## src/rtl/cmp_pkg.sv

```systemverilog
// Shared definitions for the bit-serial equality comparator.
//   state_t : FSM state encoding (IDLE / SHIFT / DONE)
//   cw_of() : width of counters and indices able to hold 0..width
package cmp_pkg;

  typedef enum logic [1:0] {
    S_IDLE  = 2'd0,
    S_SHIFT = 2'd1,
    S_DONE  = 2'd2
  } state_t;

  function automatic int cw_of(input int width);
    return $clog2(width + 1);
  endfunction

endpackage

```

## src/rtl/serial_eq_cmp_if.sv

```systemverilog
// Handshake and result bundle of serial_eq_cmp.
//   master : drives start / bit_valid / a_bit / b_bit, receives results
//   slave  : the comparator side
//   start, bit_valid, a_bit, b_bit : request side (1 bit each)
//   busy, done, equal              : status (1 bit each)
//   mismatch_cnt, first_idx        : results, CW bits each
interface serial_eq_cmp_if
  import cmp_pkg::*;
#(
  parameter int WIDTH = 8
) ();

  localparam int CW = cw_of(WIDTH);

  logic          start;
  logic          bit_valid;
  logic          a_bit;
  logic          b_bit;
  logic          busy;
  logic          done;
  logic          equal;
  logic [CW-1:0] mismatch_cnt;
  logic [CW-1:0] first_idx;

  modport master (
    output start, bit_valid, a_bit, b_bit,
    input  busy, done, equal, mismatch_cnt, first_idx
  );

  modport slave (
    input  start, bit_valid, a_bit, b_bit,
    output busy, done, equal, mismatch_cnt, first_idx
  );

endinterface

```

## src/rtl/serial_eq_cmp_xnor_nand.sv

```systemverilog
// 1-bit equivalence s = ~(a ^ b) built purely from two-input NAND gates.
//   s : out, 1 when a and b are equal
//   a : in, operand bit
//   b : in, operand bit
module xnor_nand (
  output logic s,
  input  logic a,
  input  logic b
);

  logic n_ab;
  logic n_a;
  logic n_b;
  logic x_ab;

  // Classic four-NAND XOR, then a NAND wired as inverter for the XNOR.
  nand g_ab (n_ab, a, b);
  nand g_a  (n_a, a, n_ab);
  nand g_b  (n_b, b, n_ab);
  nand g_x  (x_ab, n_a, n_b);
  nand g_s  (s, x_ab, x_ab);

endmodule

```

## src/rtl/serial_eq_cmp.sv

```systemverilog
// Bit-serial word equality comparator. Takes one (a_bit, b_bit) pair per
// cycle with bit_valid, LSB first, for WIDTH pairs; then pulses done and
// presents equality, mismatch count and index of the first mismatch.
//   clk   : rising-edge clock
//   rst_n : asynchronous active-low reset
//   bus   : serial_eq_cmp_if slave (start, bit_valid, a_bit, b_bit in;
//           busy, done, equal, mismatch_cnt, first_idx out)
module serial_eq_cmp
  import cmp_pkg::*;
#(
  parameter int WIDTH = 8
) (
  input  logic            clk,
  input  logic            rst_n,
  serial_eq_cmp_if.slave  bus
);

  localparam int CW = cw_of(WIDTH);
  localparam logic [CW-1:0] NO_MISS  = CW'(WIDTH);      // "no mismatch" code
  localparam logic [CW-1:0] LAST_BIT = CW'(WIDTH - 1);

  state_t        state_reg,        state_next;
  logic [CW-1:0] bit_cnt_reg,      bit_cnt_next;
  logic [CW-1:0] mismatch_cnt_reg, mismatch_cnt_next;
  logic [CW-1:0] first_idx_reg,    first_idx_next;
  logic          eq_acc_reg,       eq_acc_next;
  logic          equal_reg,        equal_next;
  logic          eq;

  xnor_nand u_eq (
    .s (eq),
    .a (bus.a_bit),
    .b (bus.b_bit)
  );

  always_ff @(posedge clk or negedge rst_n) begin
    if (!rst_n) begin
      state_reg        <= S_IDLE;
      bit_cnt_reg      <= '0;
      mismatch_cnt_reg <= '0;
      first_idx_reg    <= '0;
      eq_acc_reg       <= 1'b0;
      equal_reg        <= 1'b0;
    end else begin
      state_reg        <= state_next;
      bit_cnt_reg      <= bit_cnt_next;
      mismatch_cnt_reg <= mismatch_cnt_next;
      first_idx_reg    <= first_idx_next;
      eq_acc_reg       <= eq_acc_next;
      equal_reg        <= equal_next;
    end
  end

  always_comb begin
    state_next        = state_reg;
    bit_cnt_next      = bit_cnt_reg;
    mismatch_cnt_next = mismatch_cnt_reg;
    first_idx_next    = first_idx_reg;
    eq_acc_next       = eq_acc_reg;
    equal_next        = equal_reg;

    case (state_reg)
      S_IDLE, S_DONE: begin
        // bit_valid is ignored here, even alongside start.
        if (bus.start) begin
          state_next        = S_SHIFT;
          bit_cnt_next      = '0;
          mismatch_cnt_next = '0;
          first_idx_next    = NO_MISS;
          eq_acc_next       = 1'b1;
          equal_next        = 1'b0;  // equal reads 0 while shifting
        end else if (state_reg == S_DONE) begin
          state_next = S_IDLE;
        end
      end

      S_SHIFT: begin
        if (bus.bit_valid) begin
          if (!eq) begin
            mismatch_cnt_next = mismatch_cnt_reg + 1'b1;
            eq_acc_next       = 1'b0;
            if (first_idx_reg == NO_MISS) begin
              first_idx_next = bit_cnt_reg;
            end
          end
          bit_cnt_next = bit_cnt_reg + 1'b1;
          if (bit_cnt_reg == LAST_BIT) begin
            state_next = S_DONE;
            // Fold in the last pair now so equal is valid during the done cycle.
            equal_next = eq_acc_reg & eq;
          end
        end
      end

      default: state_next = S_IDLE;
    endcase
  end

  assign bus.busy         = (state_reg == S_SHIFT);
  assign bus.done         = (state_reg == S_DONE);
  assign bus.equal        = equal_reg;
  assign bus.mismatch_cnt = mismatch_cnt_reg;
  assign bus.first_idx    = first_idx_reg;

endmodule
```

## src/flat_wrapper.sv

```systemverilog
// flat-port wrapper written by rule: the top's interface ports become plain ports
module serial_eq_cmp_flat import cmp_pkg::*;
#(
  parameter int WIDTH = 8
)
  (clk, rst_n, bus_start, bus_bit_valid, bus_a_bit, bus_b_bit, bus_busy, bus_done, bus_equal, bus_mismatch_cnt, bus_first_idx);
  serial_eq_cmp_if #(.WIDTH(WIDTH)) bus_i ();
  input  logic clk;
  input  logic rst_n;
  input wire logic [$bits(bus_i.start)-1:0] bus_start;
  input wire logic [$bits(bus_i.bit_valid)-1:0] bus_bit_valid;
  input wire logic [$bits(bus_i.a_bit)-1:0] bus_a_bit;
  input wire logic [$bits(bus_i.b_bit)-1:0] bus_b_bit;
  output wire logic [$bits(bus_i.busy)-1:0] bus_busy;
  output wire logic [$bits(bus_i.done)-1:0] bus_done;
  output wire logic [$bits(bus_i.equal)-1:0] bus_equal;
  output wire logic [$bits(bus_i.mismatch_cnt)-1:0] bus_mismatch_cnt;
  output wire logic [$bits(bus_i.first_idx)-1:0] bus_first_idx;
  assign bus_i.start = bus_start;
  assign bus_i.bit_valid = bus_bit_valid;
  assign bus_i.a_bit = bus_a_bit;
  assign bus_i.b_bit = bus_b_bit;
  assign bus_busy = bus_i.busy;
  assign bus_done = bus_i.done;
  assign bus_equal = bus_i.equal;
  assign bus_mismatch_cnt = bus_i.mismatch_cnt;
  assign bus_first_idx = bus_i.first_idx;
  serial_eq_cmp #(.WIDTH(WIDTH)) u_core (.clk(clk), .rst_n(rst_n), .bus(bus_i));
endmodule
```

## config.mk

```make
export PLATFORM = asap7
export DESIGN_NAME = serial_eq_cmp_flat
export DESIGN_NICKNAME = d
export VERILOG_FILES = /design/src/rtl/cmp_pkg.sv /design/src/rtl/serial_eq_cmp_if.sv /design/src/rtl/serial_eq_cmp_xnor_nand.sv /design/src/rtl/serial_eq_cmp.sv /design/src/flat_wrapper.sv
export SDC_FILE = /design/constraint.sdc
export NUM_CORES = 1
export LEC_CHECK = 0
export BUFFER_PORTS_ARGS = -buffer_cell BUFx2_ASAP7_75t_R
export CAP_MARGIN = 30
export CORE_UTILIZATION = 30
export CORNER = WC
export DETAILED_ROUTE_END_ITERATION = 8
export MAX_ROUTING_LAYER = M5
export PLACE_DENSITY = 0.62
export RECOVER_POWER = 50
export SKIP_LAST_GASP = 1
export SLEW_MARGIN = 20
export SYNTH_ARGS = -nofsm -noshare
export SYNTH_HDL_FRONTEND = slang
export SYNTH_HIERARCHICAL = 1
export SYNTH_MINIMUM_KEEP_SIZE = 0
export SYNTH_SLANG_ARGS = --single-unit
```

## constraint.sdc

```tcl
# times in ps, capacitances in fF
create_clock -name clk -period 400 [get_ports clk]
set_clock_uncertainty 20 [all_clocks]
set_input_delay 60 -clock clk [delete_from_list [all_inputs] [get_ports clk]]
set_output_delay 60 -clock clk [all_outputs]
set_load 5 [all_outputs]
```

### After elaboration in Yosys (flattened, before gate mapping)

Index checks and enable logic that the tools add are counted.

| storage, ports and cells | value |
|---|---|
| word-level logic and storage cells | 58 |
| bits in read-only memories | 0 |
| RAM bits | 0 |
| input bits | 6 |
| output and inout port bits | 11 |
| bits in latches | 0 |
| memories | 0 |
| register bits after elaboration | 16 |

| cells by class | value |
|---|---|
| $lt $le $gt $ge | 0 |
| shift operators | 0 |
| multiplexer cells | 24 |
| equal/unequal tests | 10 |
| reductions and logical operators | 8 |
| bitwise gates (word level) | 8 |
| multipliers | 0 |
| $add $sub $neg | 2 |
| divide/modulo/power cells | 0 |

Operator list:

| operator | number |
|---|---|
| 4-bit 2-to-1 mux | 8 |
| 4-bit case mux with 2 select lines | 3 |
| 4-bit by 1-bit adder with 4-bit output, second input constant | 2 |
| 2-bit 2-to-1 mux | 4 |
| 4-bit AND reduction | 2 |
| 1-bit 2-to-1 mux | 6 |
| 2-bit != test, second input constant | 3 |
| 3-bit AND reduction | 2 |
| 1-bit bitwise AND | 5 |
| 5-bit AND reduction | 1 |
| 4-bit by 3-bit equality test with 1-bit output, second input constant | 1 |
| 4-bit equality test, second input constant | 1 |
| 2-bit by 1-bit != test with 1-bit output, second input constant | 2 |
| 1-bit case mux with 2 select lines | 2 |
| 2-bit case mux with 2 select lines | 1 |
| 3-bit != test, second input constant | 1 |
| 1-bit NOT | 3 |
| 2-bit by 1-bit equality test with 1-bit output, second input constant | 1 |
| 2-bit equality test, second input constant | 1 |
| 2-bit logical NOT | 1 |
| 2-bit nonzero test | 1 |
| 2-bit OR reduction | 1 |

### Longest topological paths before layout

| logic depth | value |
|---|---|
| word-level depth | 9 |
| depth in mapped cells | 5 |
| gate-level depth less buffers | 4 |

### Modules after synthesis

Netlist, hierarchy kept.

By module, submodules not included:

| module | times used | cells an instance | area each (um2) | seq. area each (um2) |
|---|---|---|---|---|
| serial_eq_cmp | 1 | 95 | 13.049 | 6.065 |
| xnor_nand | 1 | 1 | 0.175 | 0.000 |

### Least setup slack after synthesis

Ideal clock, no wire load.

| timing path | value |
|---|---|
| path kind | reg2reg |
| from | reg u_core.state_reg[0] |
| to | reg u_core.first_idx_reg[0] (netlist: u_core/bus.first_idx[0]) |
| period minus slack after synthesis | 366.9 ps |
| cell stages (with the launch flop) | 5 |
| setup slack | 33.1 ps |
| required time | 346.7 ps |
| data arrival time | 313.6 ps |
| path through | DFFASRHQNx1 -> OR4x2 -> NAND2x1 -> AO32x1 -> BUFx2 |

| on the way | value |
|---|---|
| longest elaborated chain between the ends | 4 |
| elaborated cells between the ends (all ways) | 11 |
| classes of those cells | eq/ne: 6; mux: 1; reduce/logical: 4 |

Ends and longest elaborated chain:

| element | line | source |
|---|---|---|
| from (decl) | serial_eq_cmp.sv:22 | `state_t state_reg, state_next;` |
| from (signal assigned) | serial_eq_cmp.sv:45 | `state_reg <= state_next;` |
| 2-bit equality test or 2-bit logical NOT (tied branches) | serial_eq_cmp.sv:62 | `case (state_reg)` |
| 2-bit OR reduction | serial_eq_cmp.sv:62 |  |
| 2-bit != test (no line) or 2-bit nonzero test (tied branches) | -- |  |
| 5-bit AND reduction (no line) | -- |  |
| to (signal assigned) | serial_eq_cmp.sv:48 | `first_idx_reg <= first_idx_next;` |
| to (decl) | serial_eq_cmp.sv:25 | `logic [CW-1:0] first_idx_reg, first_idx_next;` |

Several ways; a longest one is shown, not always the timed one.
A chain may end at the register's enable or synchronous reset.

### Worst setup path after layout

| timing path | value |
|---|---|
| from | reg u_core.state_reg[1] |
| to | out bus_busy |

| on the way | value |
|---|---|
| longest elaborated chain between the ends | 1 |

Ends and longest elaborated chain:

| element | line | source |
|---|---|---|
| 2-bit by 1-bit equality test with 1-bit output | serial_eq_cmp.sv:99 | `assign bus.busy = (state_reg == S_SHIFT);` |
| to (decl) | flat_wrapper.sv:14 | `output wire logic [$bits(bus_i.busy)-1:0] bus_busy;` |

Every way passes these cells.

==> results by group <==
Route
  • DRC violations left: 0
  • 1st-iter DRT viols: 23
  • Drt total wl: 254 um
  • DRT Pass-1 Iters: 3
  • Antenna viol nets, final: 0
  • Via/cell ratio: 5.56
  • Vias: 973
  • Avg WL per Cell: 1.45 um

Global route
  • Largest net degree at the start of global routing: 17
  • Vias in the first global route: 957
  • Total grt overflow: 0
  • First-pass GRT wire length: 425 um
  • Global-route usage over all layers: 5.77%

Finish
  • Share of cells above drive strength 1: 26.8%
  • Area grow syn2layout: 23.4%
  • # nets final: 135
  • Final instance area: 16.3 sq um
  • Antenna cells: 0

Clocking
  • Total clock sinks: 16
  • H-Tree Depth: 1
  • Bufs on Longest Clock Path: 2
  • CTS Buf Count: 3
  • CTS Root Cell: BUFx2
  • TritonCTS clock tree: built
  • Worst-skew pair later-pin latency: 64 ps
  • Clk slew on worst S/H paths: 42 ps

Setup path
  • Crit path buf inv count: 2
  • Crit start category: flop
  • Crit-path max FO: 11
  • Critical Path AT: 309 ps
  • Required @ worst endpoint: 320 ps
  • Crit-path slowest cell: DFFASRHQNx1
  • Crit-path leading delay family: flip-flops
  • Worst Setup End Kind: output port
  • CP Class: flop to output port
  • Critical Path Max Stage Delay: 106 ps
  • Worst-path cell chain: BUFx6f, AND2x2, BUFx2

Synth
  • Seq cells post-synth: 16
  • Synth cell count leaders: INVx1 (18), DFFASRHQNx1 (16), AND3x1 (9)
  • Cells after synthesis: 96
  • Async SR Flop Fraction: 100%
  • Leading area contributor after synthesis: DFFASRHQNx1
  • Mapped cell area: 13.2 sq um
  • Ys Warns: 34
  • Syn_area_per_cell: 0.138 sq um
  • Distinct cell type count after synthesis: 26
  • Top area cells in the synthesized netlist: DFFASRHQNx1 (46%), AO32x1 (6.2%), AND3x1 (6.0%)
  • Top cell type's share of synthesized area: 45.9%
  • Top FF cell, synth: DFFASRHQNx1
  • Sequential fraction of the synthesis area: 45.9%
  • Most common cell in the netlist: INVx1

Timing
  • Final period util: 97.3%
  • RSZ-0062 raised after global routing: no
  • FMAX: 2570 MHz
  • Relative slew slack: 57.2%
  • Setup tns final: 0 ps
  • Final setup margin: 10.9 ps
  • Setup violations, final: 0
  • Fin Hold WS: 2.00 ps
  • Max-slew violations: 0
  • Final Hold Viols: 0
  • Final period demand of the worst path: 389 ps
  • Worst Tran Pin Value: 137 ps

Placement
  • GP Congestion: 0.521
  • PortBufs: 16
  • DP Area: 16.1 sq um
  • Detailed Place HPWL: 195 um
  • Placement Setup Slack: 26.4 ps

Flow run
  • Max-cap violations: 0

Power
  • PwrDens: 10800 mW/mm^2
  • Total power: 176 uW
  • Leakage: 0.144 uW
  • Peak VDD IR: 1570 uV

Run status
  • Status: finished clean

Floorplanning
  • Die Wd: 8.64 um
  • Initial Util: 31.0%
  • Ports: 17
  • Row count: 24
  • CORE AREA: 42.7 sq um
  • Die span in y: 8.64 um
  • Total die area: 74.6 sq um

Min path
  • Hold WC Path Type: primary input to asynchronous set/reset pin
[timing repair]
action | 4_1_cts | 5_1_grt
resized for setup | 1 | 1
hold buffers | 1 | 0
setup endpoints to repair | 1 | 1
setup buffers | 1 | 0
endpoints found under the hold margin | 16 | 0
pin swaps | 0 | 0
[final timing paths]
kind / endpoint / cells after the start / startpoint / slack (ps)
setup / recovery: bus_busy / 3 / u_core/state_reg[1]$_DFFE_PN0P_ / 11
min in group clk: u_core/state_reg[0]$_DFFE_PN0P_ / 3 / bus_start / 34
hold reg to reg: u_core/bus.first_idx[3]$_DFFE_PN0P_ / 1 / u_core/bus.first_idx[3]$_DFFE_PN0P_ / 65
hold / removal: u_core/bit_cnt_reg[2]$_DFFE_PN0P_ / 2 / rst_n / 2
setup reg to reg: u_core/bit_cnt_reg[2]$_DFFE_PN0P_ / 4 / u_core/state_reg[0]$_DFFE_PN0P_ / 27
max in group asynchronous: u_core/eq_acc_reg$_DFFE_PN0P_ / 2 / rst_n / 325
[where the power goes]
| group | switching [uW] | leakage, uW | internal, uW |
|---|---|---|---|
| combinational | 50.5 | 0.106 | 38.8 |
| sequential | 15.7 | 0.0351 | 53.3 |
| clock | 11.1 | 0.00283 | 6.06 |
| total | 77.2 | 0.144 | 98.1 |
[per-stage QoR]
step	util, %	cells
final	38.2	175
after global routing	38.2	175
after CTS	38.5	175
after detailed placement	37.6	170
after global placement	37.6	170
after floorplan	-	111
[cells by family after synthesis]
| group | Yosys count | share of synthesized area (%) |
|---|---|---|
| other cells | 1 | 0.331 |
| simple gates | 31 | 24.8 |
| flops | 16 | 45.9 |
| buf+inv | 27 | 10.9 |
| compound gates | 20 | 16.8 |
| xor+xnor | 1 | 1.32 |
[area by class of cell]
type	instances	area, sq um
multi-input combinational	52	5.48
inverter	19	0.846
tap	48	1.40
timing repair buffer	21	1.60
tie	16	0.700
sequential	16	6.07
clock buffer	3	0.219
fill	226	26.4
[placed cells by master (no fill, tap or decap), types with 3 or more instances in the layout]
| cell type | n |
|---|---|
| TIEHIx1 | 16 |
| AND3x1 | 9 |
| DFFASRHQNx1 | 16 |
| AO21x1 | 8 |
| INVx1 | 18 |
| OR3x1 | 3 |
| AO32x1 | 7 |
| BUFx2 | 23 |
| AND5x1 | 3 |
| AND2x2 | 3 |
[routing by layer]
metal  wire (um)  track usage [%]
M6             0                -
M4            20             1.85
M2           100             10.0
M3           130             8.98
M7             0                -
M5             2            0.627
Note: power is estimated with default switching activity, not from simulation.
